===== src/rtl/i2c_target_regs.sv =====
// I2C target with a local register bank: oversampled SCL/SDA, 7-bit address match,
// pointer-then-data writes, auto-incrementing reads, open-drain SDA drive.
module i2c_target_regs #(
  parameter int                DATA_W      = 8,
  parameter int                ADDR_W      = 7,
  parameter logic [ADDR_W-1:0] SLAVE_ADDR  = 7'b1010101,
  parameter int                REG_DEPTH   = 16,
  parameter int                SYNC_STAGES = 2,
  localparam int               PW          = $clog2(REG_DEPTH)
) (
  input  logic              clk,
  input  logic              rst,
  input  logic              scl,
  input  logic              sda_in,
  output logic              sda_oe,
  input  logic [PW-1:0]     host_addr,
  input  logic              host_we,
  input  logic [DATA_W-1:0] host_wdata,
  output logic [DATA_W-1:0] host_rdata,
  output logic              wr_strobe,
  output logic [PW-1:0]     wr_addr,
  output logic [DATA_W-1:0] wr_data,
  output logic              busy
);

  typedef enum logic [3:0] {
    IDLE, ADDR, ADDR_ACK, PTR, WR_BYTE, WR_ACK, RD_BYTE, RD_ACK, IGNORE
  } state_t;

  state_t                  state_q, state_d;
  logic [SYNC_STAGES-1:0]  scl_sync_q, sda_sync_q;
  logic                    scl_prev_q, sda_prev_q;
  logic [2:0]              cnt_q, cnt_d;
  logic                    phase_q, phase_d;
  logic                    rw_q, rw_d;
  logic [DATA_W-2:0]       sr_q, sr_d;
  logic [PW-1:0]           ptr_q, ptr_d;
  logic                    sda_oe_q, sda_oe_d;
  logic                    busy_q, busy_d;
  logic                    wr_strobe_q;
  logic [PW-1:0]           wr_addr_q, wr_addr_d;
  logic [DATA_W-1:0]       wr_data_q, wr_data_d;
  logic [DATA_W-1:0]       host_rdata_q;
  logic [DATA_W-1:0]       regs_q [REG_DEPTH];
  logic                    bus_we;

  logic scl_cur, sda_cur, scl_rise, scl_fall, start_det, stop_det;
  logic [DATA_W-1:0] byte_in, rd_byte;

  assign scl_cur   = scl_sync_q[SYNC_STAGES-1];
  assign sda_cur   = sda_sync_q[SYNC_STAGES-1];
  assign scl_rise  = ~scl_prev_q & scl_cur;
  assign scl_fall  = scl_prev_q & ~scl_cur;
  // SCL must be high in both samples, so an SDA change coincident with an SCL edge is data
  assign start_det = scl_prev_q & scl_cur & sda_prev_q & ~sda_cur;
  assign stop_det  = scl_prev_q & scl_cur & ~sda_prev_q & sda_cur;
  assign byte_in   = {sr_q, sda_cur};
  assign rd_byte   = regs_q[ptr_q];

  always_comb begin
    state_d   = state_q;
    cnt_d     = cnt_q;
    phase_d   = phase_q;
    rw_d      = rw_q;
    sr_d      = sr_q;
    ptr_d     = ptr_q;
    sda_oe_d  = sda_oe_q;
    busy_d    = busy_q;
    bus_we    = 1'b0;
    wr_addr_d = wr_addr_q;
    wr_data_d = wr_data_q;
    if (start_det) begin
      state_d  = ADDR;
      cnt_d    = '0;
      phase_d  = 1'b0;
      sda_oe_d = 1'b0;
      busy_d   = 1'b0;
    end else if (stop_det) begin
      state_d  = IDLE;
      sda_oe_d = 1'b0;
      busy_d   = 1'b0;
    end else begin
      case (state_q)
        ADDR, PTR, WR_BYTE: if (scl_rise) begin
          sr_d  = byte_in[DATA_W-2:0];
          cnt_d = cnt_q + 3'd1;
          if (cnt_q == 3'd7) begin
            phase_d = 1'b0;
            if (state_q == ADDR) begin
              rw_d = byte_in[0];
              if (byte_in[ADDR_W:1] == SLAVE_ADDR) begin
                state_d = ADDR_ACK;
                busy_d  = 1'b1;
              end else begin
                state_d = IGNORE;
              end
            end else if (state_q == PTR) begin
              ptr_d   = byte_in[PW-1:0];
              state_d = WR_ACK;
            end else begin
              bus_we    = 1'b1;
              wr_addr_d = ptr_q;
              wr_data_d = byte_in;
              ptr_d     = ptr_q + PW'(1);
              state_d   = WR_ACK;
            end
          end
        end
        // phase 0: fall that starts the ACK slot; phase 1: fall that ends it
        ADDR_ACK, WR_ACK: if (scl_fall) begin
          if (!phase_q) begin
            sda_oe_d = 1'b1;
            phase_d  = 1'b1;
          end else begin
            phase_d = 1'b0;
            cnt_d   = '0;
            if (state_q == ADDR_ACK && rw_q) begin
              sr_d     = rd_byte[DATA_W-2:0];
              sda_oe_d = ~rd_byte[DATA_W-1];
              state_d  = RD_BYTE;
            end else begin
              sda_oe_d = 1'b0;
              state_d  = (state_q == ADDR_ACK) ? PTR : WR_BYTE;
            end
          end
        end
        RD_BYTE: if (scl_fall) begin
          if (cnt_q == 3'd7) begin
            sda_oe_d = 1'b0;
            cnt_d    = '0;
            phase_d  = 1'b0;
            state_d  = RD_ACK;
          end else begin
            sda_oe_d = ~sr_q[DATA_W-2];
            sr_d     = {sr_q[DATA_W-3:0], 1'b0};
            cnt_d    = cnt_q + 3'd1;
          end
        end
        RD_ACK: begin
          if (scl_rise && !phase_q) begin
            if (!sda_cur) begin
              ptr_d   = ptr_q + PW'(1);
              phase_d = 1'b1;
            end else begin
              state_d = IGNORE;
            end
          end else if (scl_fall && phase_q) begin
            sr_d     = rd_byte[DATA_W-2:0];
            sda_oe_d = ~rd_byte[DATA_W-1];
            cnt_d    = '0;
            phase_d  = 1'b0;
            state_d  = RD_BYTE;
          end
        end
        default: ;
      endcase
    end
  end

  always_ff @(posedge clk) begin
    if (!rst) begin
      scl_sync_q   <= '1;
      sda_sync_q   <= '1;
      scl_prev_q   <= 1'b1;
      sda_prev_q   <= 1'b1;
      state_q      <= IDLE;
      cnt_q        <= '0;
      phase_q      <= 1'b0;
      rw_q         <= 1'b0;
      sr_q         <= '0;
      ptr_q        <= '0;
      sda_oe_q     <= 1'b0;
      busy_q       <= 1'b0;
      wr_strobe_q  <= 1'b0;
      wr_addr_q    <= '0;
      wr_data_q    <= '0;
      host_rdata_q <= '0;
      for (int i = 0; i < REG_DEPTH; i++) regs_q[i] <= '0;
    end else begin
      scl_sync_q   <= {scl_sync_q[SYNC_STAGES-2:0], scl};
      sda_sync_q   <= {sda_sync_q[SYNC_STAGES-2:0], sda_in};
      scl_prev_q   <= scl_cur;
      sda_prev_q   <= sda_cur;
      state_q      <= state_d;
      cnt_q        <= cnt_d;
      phase_q      <= phase_d;
      rw_q         <= rw_d;
      sr_q         <= sr_d;
      ptr_q        <= ptr_d;
      sda_oe_q     <= sda_oe_d;
      busy_q       <= busy_d;
      wr_strobe_q  <= bus_we;
      wr_addr_q    <= wr_addr_d;
      wr_data_q    <= wr_data_d;
      host_rdata_q <= regs_q[host_addr];
      // bus write is applied last so it wins a same-cycle collision with the host
      if (host_we) regs_q[host_addr] <= host_wdata;
      if (bus_we)  regs_q[wr_addr_d] <= wr_data_d;
    end
  end

  assign sda_oe     = sda_oe_q;
  assign busy       = busy_q;
  assign wr_strobe  = wr_strobe_q;
  assign wr_addr    = wr_addr_q;
  assign wr_data    = wr_data_q;
  assign host_rdata = host_rdata_q;

endmodule


===== config.mk =====
export PLATFORM = ihp-sg13g2
export DESIGN_NAME = i2c_target_regs
export DESIGN_NICKNAME = d
export VERILOG_FILES = /design/src/rtl/i2c_target_regs.sv
export SDC_FILE = /design/constraint.sdc
export NUM_CORES = 1
export LEC_CHECK = 0
export ABC_AREA = 1
export BUFFER_PORTS_ARGS = -buffer_cell sg13g2_buf_2
export CELL_PAD_IN_SITES_DETAIL_PLACEMENT = 0
export CELL_PAD_IN_SITES_GLOBAL_PLACEMENT = 1
export CORE_MARGIN = 20
export CORE_UTILIZATION = 35
export DETAILED_ROUTE_END_ITERATION = 10
export PLACE_DENSITY = 0.58
export SETUP_SLACK_MARGIN = 0.2
export SLEW_MARGIN = 25
export SYNTH_ARGS = -nofsm -noshare
export SYNTH_HDL_FRONTEND = slang
export SYNTH_SLANG_ARGS = --single-unit

===== constraint.sdc =====
create_clock -name clk -period 2.4 [get_ports clk]
set_input_delay 0.36 -clock clk [delete_from_list [all_inputs] [get_ports clk]]
set_output_delay 0.36 -clock clk [all_outputs]
set_load 0.005 [all_outputs]

# Word level (Yosys, flattened, before mapping)
# Memory sizes are Yosys's and may differ from the RTL's. A register that Yosys moved wholly into a read port is not among the register bits.
# Cells that the tools add are included.
# totals
ff_bits,41
mem_bits_rw,128
input_bits,17
output_inout_bits,23
elab_cells,185
n_memories,1
# mem_list
memory,depth,word_bits,read_ports,rd_clocked_by_memory_dff,write_ports,line_no,text
regs_q,16,8,2,2,16,44,logic [DATA_W-1:0] regs_q [REG_DEPTH];
# op_classes
add_sub_neg,2
eq_ne,33
mux,93
bitwise,16
reduce_logical,24
# op_table
op,n
$mux 4,28
$mux 8,9
$mux 7,8
$mux 1,33
$pmux 7 s4,1
$mux 3,9
$ne 2x2->1 const B,13
$ne 4x4->1 const B,6
$reduce_and 9->1,2
$eq 4x3->1 const B,4
$pmux 4 s4,1
$reduce_and 8->1,2
$reduce_or 8->1,2
$pmux 3 s4,1
$reduce_and 11->1,1
$ne 5x5->1 const B,2
$reduce_and 5->1,2
$ne 3x3->1 const B,3
$not 1->1,9
$eq 4x2->1 const B,2
$pmux 4 s2,1
$and 1x1->1,7
$eq 7x7->1 const B,1
$reduce_and 7->1,1
15 further kinds,20

# Depth between registers and ports, before layout
# Gate-level depths: netlist (run 1).
# logic_depth
ltp_word,13
depth_mapped,15
ltp_nobuf,14

# Worst setup path before layout (run 1)
# No wires, ideal clock.
# synth_path
kind,input -> register
from,in host_addr[0]
to,mem regs_q[13][5]
setup_ns,0.128
arrival_ns,1.279
required_ns,2.272
setup_slack_ns,0.993
stages,10
n_path_buf,3
cell_sequence,buf_2 -> nor2b_1 -> buf_2 -> nor2b_1 -> and2_1 -> buf_2 -> nor2_1 -> a21oi_1 -> and2_1 -> nor3_1
# synth_lines
item,line_no,text
from (decl),16,"input logic [PW-1:0] host_addr,"
to (decl),44,

==> results by group, run 1 <==
Pwr
  – LEAKAGE: 2330 nW
  – Tot Pwr: 8.763 mW
  – Net Sw Power: 2.123 mW
  – Peak supply drop: 0.004848 V
  – Switching share of total power: 24.23%
  – Pwr Density: 346.1 nW/µm²
  – Internal power: 6.638 mW
  – Clock power share: 34.9%
  – Comb power frac: 16.0%
  – Sequential Power Share: 49.1%

Timing
  – Hold Violations, Final: 0
  – Fin crit period: 2001 ps
  – Max-slew headroom: 75.56%
  – Setup tns final: 0 ps
  – Fin crit share: 83.39%
  – Setup Viol. Count Final: 0
  – RSZ-0062 raised after global routing: false
  – Pins over their fanout limit: 1
  – Worst Tran Pin Value: 612.7 ps
  – Max Freq: 499.7 MHz
  – Clk_skew: 7.852 ps
  – Final Slew Violations: 0

Logic synthesis
  – Primary FF master, synth: dfrbpq_1
  – Seq/Total Area, Yosys: 40.20%
  – Post-synth design cell area: 22,060 µm²
  – Most numerous cell in the Yosys netlist: nand2_1
  – Compound-cell area share of the yosys netlist: 12.96%
  – Yosys top cell by area: dfrbpq_1
  – Yosys warnings: 1
  – Synth Instances: 1,729
  – Synthesis-stage register bit count: 181
  – Largest family of logic cells by synthesized area: simple AND/OR/NAND/NOR gates
  – Mean Syn Cell Area: 12.76 µm²
  – Yosys cell types: 29
  – Top cells by area, synth: dfrbpq_1 40%, nand2_1 12%, nand3_1 9.0%
  – Most frequent cells after synthesis: 357 x nand2_1, 219 x nand3_1, 181 x dfrbpq_1, 181 x nor2_1, 158 x a21oi_1
  – Xor/xnor cell area share of the yosys netlist: 0%
  – Post-synth top area share: 40.20%
  – Simple-Gate Fraction of Synth Area: 38.12%
  – Post-synthesis mux area share: 0%

Clock network
  – Longest Clk Path Bufs: 3
  – Postcts setup bufs: 0
  – TritonCTS Buffers: 49
  – Clk root buf: buf_8
  – CTS tree: built
  – Post-CTS Hold Buffers: 0
  – Clock latency on the worst-skew pair: 390 ps
  – Cts repair resizes: 0
  – CTS clk-pin slew, worst paths: 30 ps
  – CTS Sinks: 181
  – H-tree depth: 5

Placed design
  – Post-Place Cell Area: 23,750 µm²
  – Final GP Congestion: 0.5304
  – IO Port Bufs: 39
  – Post-Place Cells: 2,003
  – Hpwl dp: 53.94 mm

Finish
  – N_diodes: 0
  – Finished Layout Cells: 2,063
  – Ratio of cells with drive above 1 in the final layout: 8.047%
  – Area grow syn2layout: 14.76%
  – Finished Cell Area: 25,320 µm²
  – Final net count: 2,071

Min path
  – Hold Crit Class: input pin to flop
  – Hold depth: 2
  – Hold Startpoint: scl

Floorplan
  – Starting density of the core: 35.84%
  – Die X: 291.1 µm
  – Tap cells: 0
  – Die footprint: 84,720 µm²
  – # rows: 65
  – Die Height: 291.1 µm
  – I/O Pins: 40
  – Core ar.: 61,560 µm²

Routing
  – Post-DR wirelength/cell: 33.16 µm
  – Vias per inst: 6.058
  – Metal4 wire length: 2.828 mm
  – Initial DRC Count: 729
  – WL Metal3: 31.43 mm
  – Post-route antenna net violation count: 0
  – Vias: 12.50k
  – Metal2 wire length: 33.99 mm
  – Drt drc: 0
  – First-pass DRT Iterations: 4
  – Post-Route WL: 68.40 mm

GRT
  – Antenna violations before repair: 0
  – Vias in the first global route: 12.34k
  – First-pass GRT wire length: 96.95 mm
  – Largest net degree at the start of global routing: 17
  – Grt ovf: 0
  – Tot GR Track Use: 10.47%

Run status
  – Failing checks: max-fanout violations
  – Status: finished, violations left

Worst setup path
  – Worst r2r path cells: 9
  – Arr. time, crit path: 2270 ps
  – CP max FO: 8
  – CP Data Required Time: 2670 ps
  – Critical Path Source Type: flop
  – Path type of the worst setup path: flop to flop
  – Worst flop-to-flop path startpoint: cnt_q[0]$_SDFFE_PP0P_
  – Endpoint class of the critical path: flop
  – CP startpoint: cnt_q[0]$_SDFFE_PP0P_

Job
  – Maxcap violations: 0
## registers in the layout, indices dropped and copies added (netlist names), 3 cells and up, named ones only
name,cells
regs_q,128
host_rdata,8
wr_data,8
sr_q,7
ptr_q,4
state_q,4
wr_addr,4
cnt_q,3
## worst max-delay path, cell delays in order, from the launching register on
cell and delay (ps):
dfrbpq_1 200, nand3_1 210, nor2_2 200, nand2_2 100
buf_1 160, o21ai_1 460, buf_2 310, nor2_1 70
a21oi_1 100, nand2_1 60
## per-layer routing
metal	GRT usage [%]	share of wire (%)
Metal5	0.02427	0.23
Metal4	0.1417	4.1
Metal3	17.54	46
Metal2	24.92	50
## path summary, 6_finish.rpt
path	end	slack [ps]
worst min register to register	sda_sync_q[1]$_SDFF_PN1_	270
worst min-delay path	scl_sync_q[0]$_SDFF_PN1_	130
worst max-delay path	regs_q[8][2]$_DFFE_PP_	400
worst max register to register	regs_q[8][2]$_DFFE_PP_	400
## cells in the final DEF, fill, tap and decap left out
cell type and instances:
buf_2 56, nor4_1 1, inv_1 116, inv_4 1, o21ai_1 53, dfrbpq_1 181, nand2_1 357, inv_2 6
nand2b_2 2, a21oi_1 158, buf_8 34, buf_1 152, and2_1 62, nor3_1 49, nand3_1 219, buf_16 16
a21o_1 2, nor3_2 2, a22oi_1 78, tiehi 181, nor2_1 181, nand2_2 24, nand4_1 1, nand2b_1 68
nand3b_1 5, a21oi_2 5, nor2b_1 31, nor2_2 17, buf_4 3, or2_1 2
## area by class of cell
class	count	area (µm²)
Clock inverter	11	59.88
Sequential cell	181	8867
Timing Repair Buffer	212	1678
Tie cell	181	1314
Multi-Input combinational cell	1317	11270
Inverter	112	626.0
Fill cell	4087	36240
Clock buffer	49	1504
## kinds of logic after synthesis
group / after synthesis
and+or+nand+nor: 1021
AOI/OAI and AO/OA: 296
buffers and inverters: 230
DFF: 181
other: 1
## power by group through the flow
| stage | clock network [mW] | registers [mW] | logic, mW |
|---|---|---|---|
| floorplan | 0 | 4.30 | 0.926 |
| global placement | 0 | 4.35 | 1.37 |
| detailed placement | 0 | 4.35 | 1.36 |
| CTS | 3.10 | 4.31 | 1.37 |
| global route | 3.22 | 4.31 | 1.54 |
| finish | 3.06 | 4.31 | 1.40 |
## stage by stage
stage	setup slack (ps)	hold WS, ps	utilization [%]
2_1_floorplan	992.9	252.6	-
3_3_place_gp	430.4	253.9	38.59
6_report	398.6	127.8	41.13
3_5_place_dp	385.5	257.1	38.59
5_1_grt	236.4	78.27	41.13
4_1_cts	376.0	85.40	41.13
Note: power is estimated with default switching activity, not from simulation.
==> inputs of run 2 (changes only) <==
--- a/config.mk
+++ b/config.mk
@@ -12,7 +12,7 @@
 export CORE_MARGIN = 20
 export CORE_UTILIZATION = 35
 export DETAILED_ROUTE_END_ITERATION = 10
-export PLACE_DENSITY = 0.58
+export PLACE_DENSITY = 0.61
 export SETUP_SLACK_MARGIN = 0.2
 export SLEW_MARGIN = 25
 export SYNTH_ARGS = -nofsm -noshare
==> constraint.sdc (replaced) <==
create_clock -name clk -period 1.6 [get_ports clk]
set_input_delay 0.24 -clock clk [delete_from_list [all_inputs] [get_ports clk]]
set_output_delay 0.24 -clock clk [all_outputs]
set_load 0.005 [all_outputs]
==> run 2 against run 1 <==
The flow finishes with violations (max-fanout violations, negative setup slack). Via count rose by 6.5%. Critical path depth is 12 higher. Clock power is 51% higher. Largest power group unchanged. Highest routed layer is now Metal4.
==> results by group, run 2 (synthesized netlist as in run 1, its figures left out) <==
Run status
  – Status: finished, violations left
  – Failing checks: max-fanout violations, negative setup slack

Clock network
  – TritonCTS Buffers: 49 (unchanged)
  – Clock latency on the worst-skew pair: 390 ps (about the same)
  – CTS tree: built
  – H-tree depth: 5 (unchanged)
  – Longest Clk Path Bufs: 3 (unchanged)
  – Clk root buf: buf_8
  – CTS clk-pin slew, worst paths: 30 ps (about the same)
  – CTS Sinks: 181 (unchanged)

Timing
  – Worst Tran Pin Value: 478.7 ps (-134.0 ps)
  – Hold Violations, Final: 0 (unchanged)
  – Max-slew headroom: 80.91% (+5.3 points)
  – Pins over their fanout limit: 1 (unchanged)
  – RSZ-0062 raised after global routing: true
  – Fin crit share: 103.4% (+20 points)
  – Setup tns final: -124.9 ps (-124.9 ps)
  – Final worst setup slack: -54.72 ps (-453.4 ps)
  – Max Freq: 604.3 MHz (+21%)
  – Fin crit period: 1655 ps (-346.6 ps)
  – Clk_skew: 13.38 ps (+5.529 ps)
  – Final Slew Violations: 0 (unchanged)
  – Setup Viol. Count Final: 9 (+9)

Routing
  – Post-Route WL: 72.11 mm (+5.4%)
  – Initial DRC Count: 780 (+7.0%)
  – First-pass DRT Iterations: 5 (+1)
  – Post-DR wirelength/cell: 32.04 µm (-3.4%)
  – Post-route antenna net violation count: 0 (unchanged)
  – Vias per inst: 5.913 (-2.4%)
  – Vias: 13.31k (+6.5%)
  – Drt drc: 0 (unchanged)

Floorplan
  – # rows: 65 (unchanged)
  – Tap cells: 0 (unchanged)
  – I/O Pins: 40 (unchanged)
  – Die Height: 291.1 µm (unchanged)
  – Core ar.: 61,560 µm² (unchanged)
  – Die footprint: 84,720 µm² (unchanged)
  – Die X: 291.1 µm (unchanged)
  – Starting density of the core: 35.84% (unchanged)

Pwr
  – Pwr Density: 450.9 nW/µm² (+30%)
  – LEAKAGE: 2120 nW (-9.0%)
  – Peak supply drop: 0.01310 V (+170%)
  – Tot Pwr: 13.62 mW (+55%)

Finish
  – Area grow syn2layout: 36.95%
  – N_diodes: 0 (unchanged)
  – Most common cell after layout, fill and taps aside: nand2_1
  – Fill count: 3,805 (-6.9%)
  – Ratio of cells with drive above 1 in the final layout: 27.90% (+20 points)
  – Fin util: 49.08% (+8.0 points)
  – Max reg flops: 128 (unchanged)
  – Biggest register: regs_q
  – Finished Layout Cells: 2,251 (+9.1%)
  – Commonest non-fill, non-tap cells in the layout: 252 x nand2_1, 219 x nand3_1, 181 x tiehi
  – Final net count: 2,259 (+9.1%)

GRT
  – Tot GR Track Use: 10.80% (+0.32 points)
  – Largest net degree at the start of global routing: 17 (unchanged)
  – Grt ovf: 0 (unchanged)
  – First-pass GRT wire length: 100.5 mm (+3.7%)
  – Vias in the first global route: 12.96k (+5.0%)
  – Antenna violations before repair: 0 (unchanged)

Worst setup path
  – Path type of the worst setup path: flop to flop
  – Critical Path Source Type: flop
  – CP Data Required Time: 1860 ps (-810 ps)
  – Endpoint class of the critical path: flop
  – Arr. time, crit path: 1920 ps (-350 ps)
  – R2R Setup Slk: -50 ps (-450 ps)
  – CP max FO: 2 (-6)

Placed design
  – Final GP Congestion: 0.5194 (-2.1%)
  – DP Worst Slack: -12.04 ps (-397.6 ps)
  – Post-Place Cells: 2,076 (+3.6%)
  – Hpwl dp: 54.04 mm (+0.19%)
  – IO Port Bufs: 39 (unchanged)

Job
  – Maxcap violations: 0 (unchanged)

Min path
  – Hold Crit Class: input pin to flop
==> run 2: cell types whose count changed in the layout (fill, tap and decap cells not counted), sizes merged <==
| cell | delta |
|---|---|
| dlygate4sd3 | +2 |
| buf | +186 |
==> run 2: worst paths after layout <==
kind / from / to / depth (start not counted)
hold reg to reg: scl_sync_q[0]$_SDFF_PN1_ / scl_sync_q[1]$_SDFF_PN1_ / 1
setup / recovery: state_q[2]$_SDFFE_PP0P_ / state_q[2]$_SDFFE_PP0P_ / 21
hold / removal: host_wdata[4] / regs_q[12][4]$_DFFE_PP_ / 3
setup reg to reg: state_q[2]$_SDFFE_PP0P_ / state_q[2]$_SDFFE_PP0P_ / 21
==> run 2: repair_timing <==
item / CTS / global route
pin swaps: 26 / 93
setup endpoints to repair: 146 / 158
hold endpoints to repair: 2 / 0
setup buffers: 67 / 46
hold buffers: 2 / 0
gates resized for setup: 200 / 293
==> run 2: critical path, cell delays in order (launching register included) <==
cell and delay [ps]:
dfrbpq_2 190, inv_2 30, buf_2 70, buf_1 60, buf_1 60, buf_2 70, buf_2 70, buf_2 70
buf_1 60, buf_2 70, buf_2 80, buf_2 80, buf_1 60, buf_1 60, buf_1 70, buf_1 60
buf_2 70, buf_2 70, buf_1 60, buf_1 60, buf_1 60, a21oi_1 50
==> run 2: stage by stage <==
| step | cell area (µm²) | hold slack [ps] |
|---|---|---|
| after floorplan | 23370 | 252.6 |
| after global placement | 24880 | 255.5 |
| after detailed placement | 24880 | 257.3 |
| after CTS | 28220 | 63.12 |
| after global routing | 30210 | 62.18 |
| final | 30210 | 92.18 |
==> run 2: routing by layer <==
layer | share of wire (%) | wire (µm) | up-vias | track usage, %
Metal4 | 4.2 | 3004 | 0 | 0.2379
Metal3 | 45 | 32670 | 386 | 18.17
Metal1 | - | - | 6711 | -
Metal5 | 0 | 0 | - | 0
Metal2 | 51 | 36440 | 6213 | 25.51
==> run 2: final cells by class <==
type | instances | area [µm²] | area share, %
Multi-Input combinational cell | 1317 | 12470 | 41.28
Timing Repair Buffer | 400 | 5320 | 17.61
Sequential cell | 181 | 8874 | 29.37
Inverter | 112 | 669.5 | 2.216
Clock inverter | 11 | 59.88 | 0.1982
Clock buffer | 49 | 1504 | 4.978
Tie cell | 181 | 1314 | 4.348
==> run 2: power breakdown <==
group,internal [mW],switching (mW)
clock,2.99,1.63
combinational,0.893,1.66
sequential,6.34,0.108
==> inputs of run 3 (changes only) <==
--- a/config.mk
+++ b/config.mk
@@ -12,7 +12,7 @@
 export CORE_MARGIN = 20
 export CORE_UTILIZATION = 35
 export DETAILED_ROUTE_END_ITERATION = 10
-export PLACE_DENSITY = 0.61
+export PLACE_DENSITY = 0.71
 export SETUP_SLACK_MARGIN = 0.2
 export SLEW_MARGIN = 25
 export SYNTH_ARGS = -nofsm -noshare
==> run 3 against run 2 <==
The flow finishes with violations (max-fanout violations). Hold slack better by 16 ps. Clock-buffer cell count unchanged. Routed wire length down 9.1%. First-iteration DRC count up 4.2%. Largest power group unchanged. Highest routed layer is now Metal5.
==> results by group, run 3 (synthesized netlist as in run 1, its figures left out) <==
Run status
  – Status: finished, violations left
  – Failing checks: max-fanout violations

Placed design
  – Hpwl dp: 49.98 mm (-7.5%)
  – Final GP Congestion: 0.5375 (+3.5%)
  – DP Worst Slack: -158.0 ps (-145.9 ps)
  – IO Port Bufs: 39 (unchanged)

Worst setup path
  – R2R Setup Slk: 30 ps (+80 ps)
  – CP max FO: 8 (+6)
  – Critical path endpoint: regs_q[11][6]$_DFFE_PP_
  – Arr. time, crit path: 1840 ps (-80 ps)
  – Worst r2r path cells: 14 (-33%)
  – Path type of the worst setup path: flop to flop
  – CP startpoint: cnt_q[0]$_SDFFE_PP0P_
  – Critical Path Source Type: flop
  – Worst reg2reg endpoint: regs_q[11][6]$_DFFE_PP_
  – Endpoint class of the critical path: flop
  – Worst flop-to-flop path startpoint: cnt_q[0]$_SDFFE_PP0P_
  – CP Data Required Time: 1860 ps (about the same)

Pwr
  – Internal power: 10.22 mW (-0.11%)
  – Sequential Power Share: 48.1% (+0.8 points)
  – LEAKAGE: 2178 nW (+2.8%)
  – Switching share of total power: 23.86% (-1.1 points)
  – Comb power frac: 18.1% (-0.6 points)
  – Tot Pwr: 13.42 mW (-1.5%)
  – Pwr Density: 460.5 nW/µm² (+2.1%)
  – Net Sw Power: 3.202 mW (-5.7%)
  – Peak supply drop: 0.01481 V (+13%)
  – Clock power share: 33.8% (-0.2 points)

Timing
  – Fin crit period: 1575 ps (-79.92 ps)
  – Pins over their fanout limit: 1 (unchanged)
  – Setup Viol. Count Final: 0 (-9)
  – Final Slew Violations: 0 (unchanged)
  – RSZ-0062 raised after global routing: true
  – Final worst setup slack: 25.19 ps (+79.92 ps)
  – Fin crit share: 98.43% (-5.0 points)
  – Hold Violations, Final: 0 (unchanged)
  – Max Freq: 635.0 MHz (+5.1%)
  – Worst Tran Pin Value: 493.5 ps (+14.81 ps)
  – Max-slew headroom: 80.32% (-0.59 points)
  – Clk_skew: 10.48 ps (-2.902 ps)

Floorplan
  – Tap cells: 0 (unchanged)
  – Core ar.: 61,560 µm² (unchanged)
  – Die Height: 291.1 µm (unchanged)
  – Die X: 291.1 µm (unchanged)
  – Starting density of the core: 35.84% (unchanged)
  – Die footprint: 84,720 µm² (unchanged)
  – I/O Pins: 40 (unchanged)
  – # rows: 65 (unchanged)

Clock network
  – TritonCTS Buffers: 49 (unchanged)
  – Clock latency on the worst-skew pair: 390 ps (about the same)
  – H-tree depth: 5 (unchanged)
  – CTS Sinks: 181 (unchanged)
  – CTS tree: built
  – Longest Clk Path Bufs: 3 (unchanged)
  – Clk root buf: buf_8
  – CTS clk-pin slew, worst paths: 30 ps (about the same)

Routing
  – Post-DR wirelength/cell: 29.71 µm (-7.3%)
  – Drt drc: 0 (unchanged)
  – Metal4 wire length: 3.804 mm (+27%)
  – Initial DRC Count: 813 (+4.2%)
  – Post-Route WL: 65.54 mm (-9.1%)
  – Vias per inst: 5.917 (about the same)
  – WL Metal3: 28.27 mm (-13%)
  – First-pass DRT Iterations: 5 (unchanged)
  – Post-route antenna net violation count: 0 (unchanged)
  – Vias: 13.05k (-1.9%)
  – Metal2 wire length: 33.39 mm (-8.4%)

Finish
  – Fill count: 3,820 (+0.39%)
  – Biggest register: regs_q
  – Commonest non-fill, non-tap cells in the layout: 285 x nand2_1, 219 x nand3_1, 181 x tiehi
  – Fin util: 47.34% (-1.7 points)
  – Ratio of cells with drive above 1 in the final layout: 23.89% (-4.0 points)
  – N_diodes: 0 (unchanged)
  – Max reg flops: 128 (unchanged)
  – Most common cell after layout, fill and taps aside: nand2_1
  – Final net count: 2,214 (-2.0%)
  – Area grow syn2layout: 32.11%

GRT
  – First-pass GRT wire length: 94.07 mm (-6.4%)
  – Largest net degree at the start of global routing: 17 (unchanged)
  – Grt ovf: 0 (unchanged)
  – Tot GR Track Use: 9.906% (-0.89 points)
  – Vias in the first global route: 12.62k (-2.6%)
  – Antenna violations before repair: 0 (unchanged)

Min path
  – Hold Crit Class: input pin to flop

Job
  – Maxcap violations: 0 (unchanged)
==> run 3: cell types whose count changed in the layout (fill, tap and decap cells not counted), sizes merged <==
cell	delta
buf	-45
==> run 3: per-stage QoR <==
stage | instances | setup TNS, ps | hold slack, ps | area, µm²
6_report | 2206 | 0 | 108.3 | 29140
5_1_grt | 2206 | -7080 | 64.23 | 29140
4_1_cts | 2171 | 0 | 80.86 | 27560
3_5_place_dp | 2064 | -8844 | 257.8 | 24560
3_3_place_gp | 2064 | -4371 | 257.6 | 24560
2_1_floorplan | 1909 | 0 | 252.6 | 23370
==> run 3: cell type report <==
cell class	count	area [µm²]	area share, %
inverters	112	667.7	2.291
repair buffers	355	4569	15.68
multi-input cells	1317	12150	41.70
clock inverters	11	59.88	0.2054
flip-flops and latches	181	8878	30.46
clock buffers	49	1504	5.161
tie cells	181	1314	4.507
==> run 3: what timing repair did <==
action	CTS	global route
hold endpoints to repair	2	0
resized for setup	175	225
hold buffers	2	0
setup buffers	45	35
pin swaps	32	50
setup endpoints to repair	147	159
==> run 3: power groups by stage <==
stage / clock network [mW] / registers (mW) / logic (mW)
detailed placement: 0 / 6.49 / 2.16
finish: 4.54 / 6.45 / 2.43
CTS: 4.60 / 6.44 / 2.20
global placement: 0 / 6.49 / 2.14
global route: 4.82 / 6.46 / 2.68
floorplan: 0 / 6.45 / 1.39
==> run 3: worst max-delay path, stage by stage (launching register included) <==
cell and delay, ps:
dfrbpq_2 180, nand3_1 130, nor2_2 150, nand2_2 130, buf_2 120, nand2b_1 50
nand2_2 70, nor2_2 120, buf_8 100, nand2_2 50, buf_8 90, buf_16 80
o21ai_1 40, nand2_1 100, nand2_2 50
==> run 3: worst min path at each step <==
stage / startpoint / slack [ps] / cells after the start / endpoint
5_1_grt: rst / 60 / 3 / ptr_q[0]$_SDFFE_PN0P_
2_1_floorplan: scl_sync_q[0]$_SDFF_PN1_ / 250 / 1 / scl_sync_q[1]$_SDFF_PN1_
3_5_place_dp: sda_sync_q[0]$_SDFF_PN1_ / 260 / 1 / sda_sync_q[1]$_SDFF_PN1_
4_1_cts: rst / 80 / 3 / ptr_q[0]$_SDFFE_PN0P_
3_3_place_gp: scl_sync_q[0]$_SDFF_PN1_ / 260 / 1 / scl_sync_q[1]$_SDFF_PN1_
6_report: rst / 110 / 3 / ptr_q[0]$_SDFFE_PN0P_
==> run 3: metal layers <==
metal	GRT usage (%)	vias to the layer above	part of all wire, %
Metal1	-	6621	-
Metal5	0	-	0.13
Metal3	15.84	469	43
Metal2	24.09	5957	51
Metal4	0.5871	7	5.8
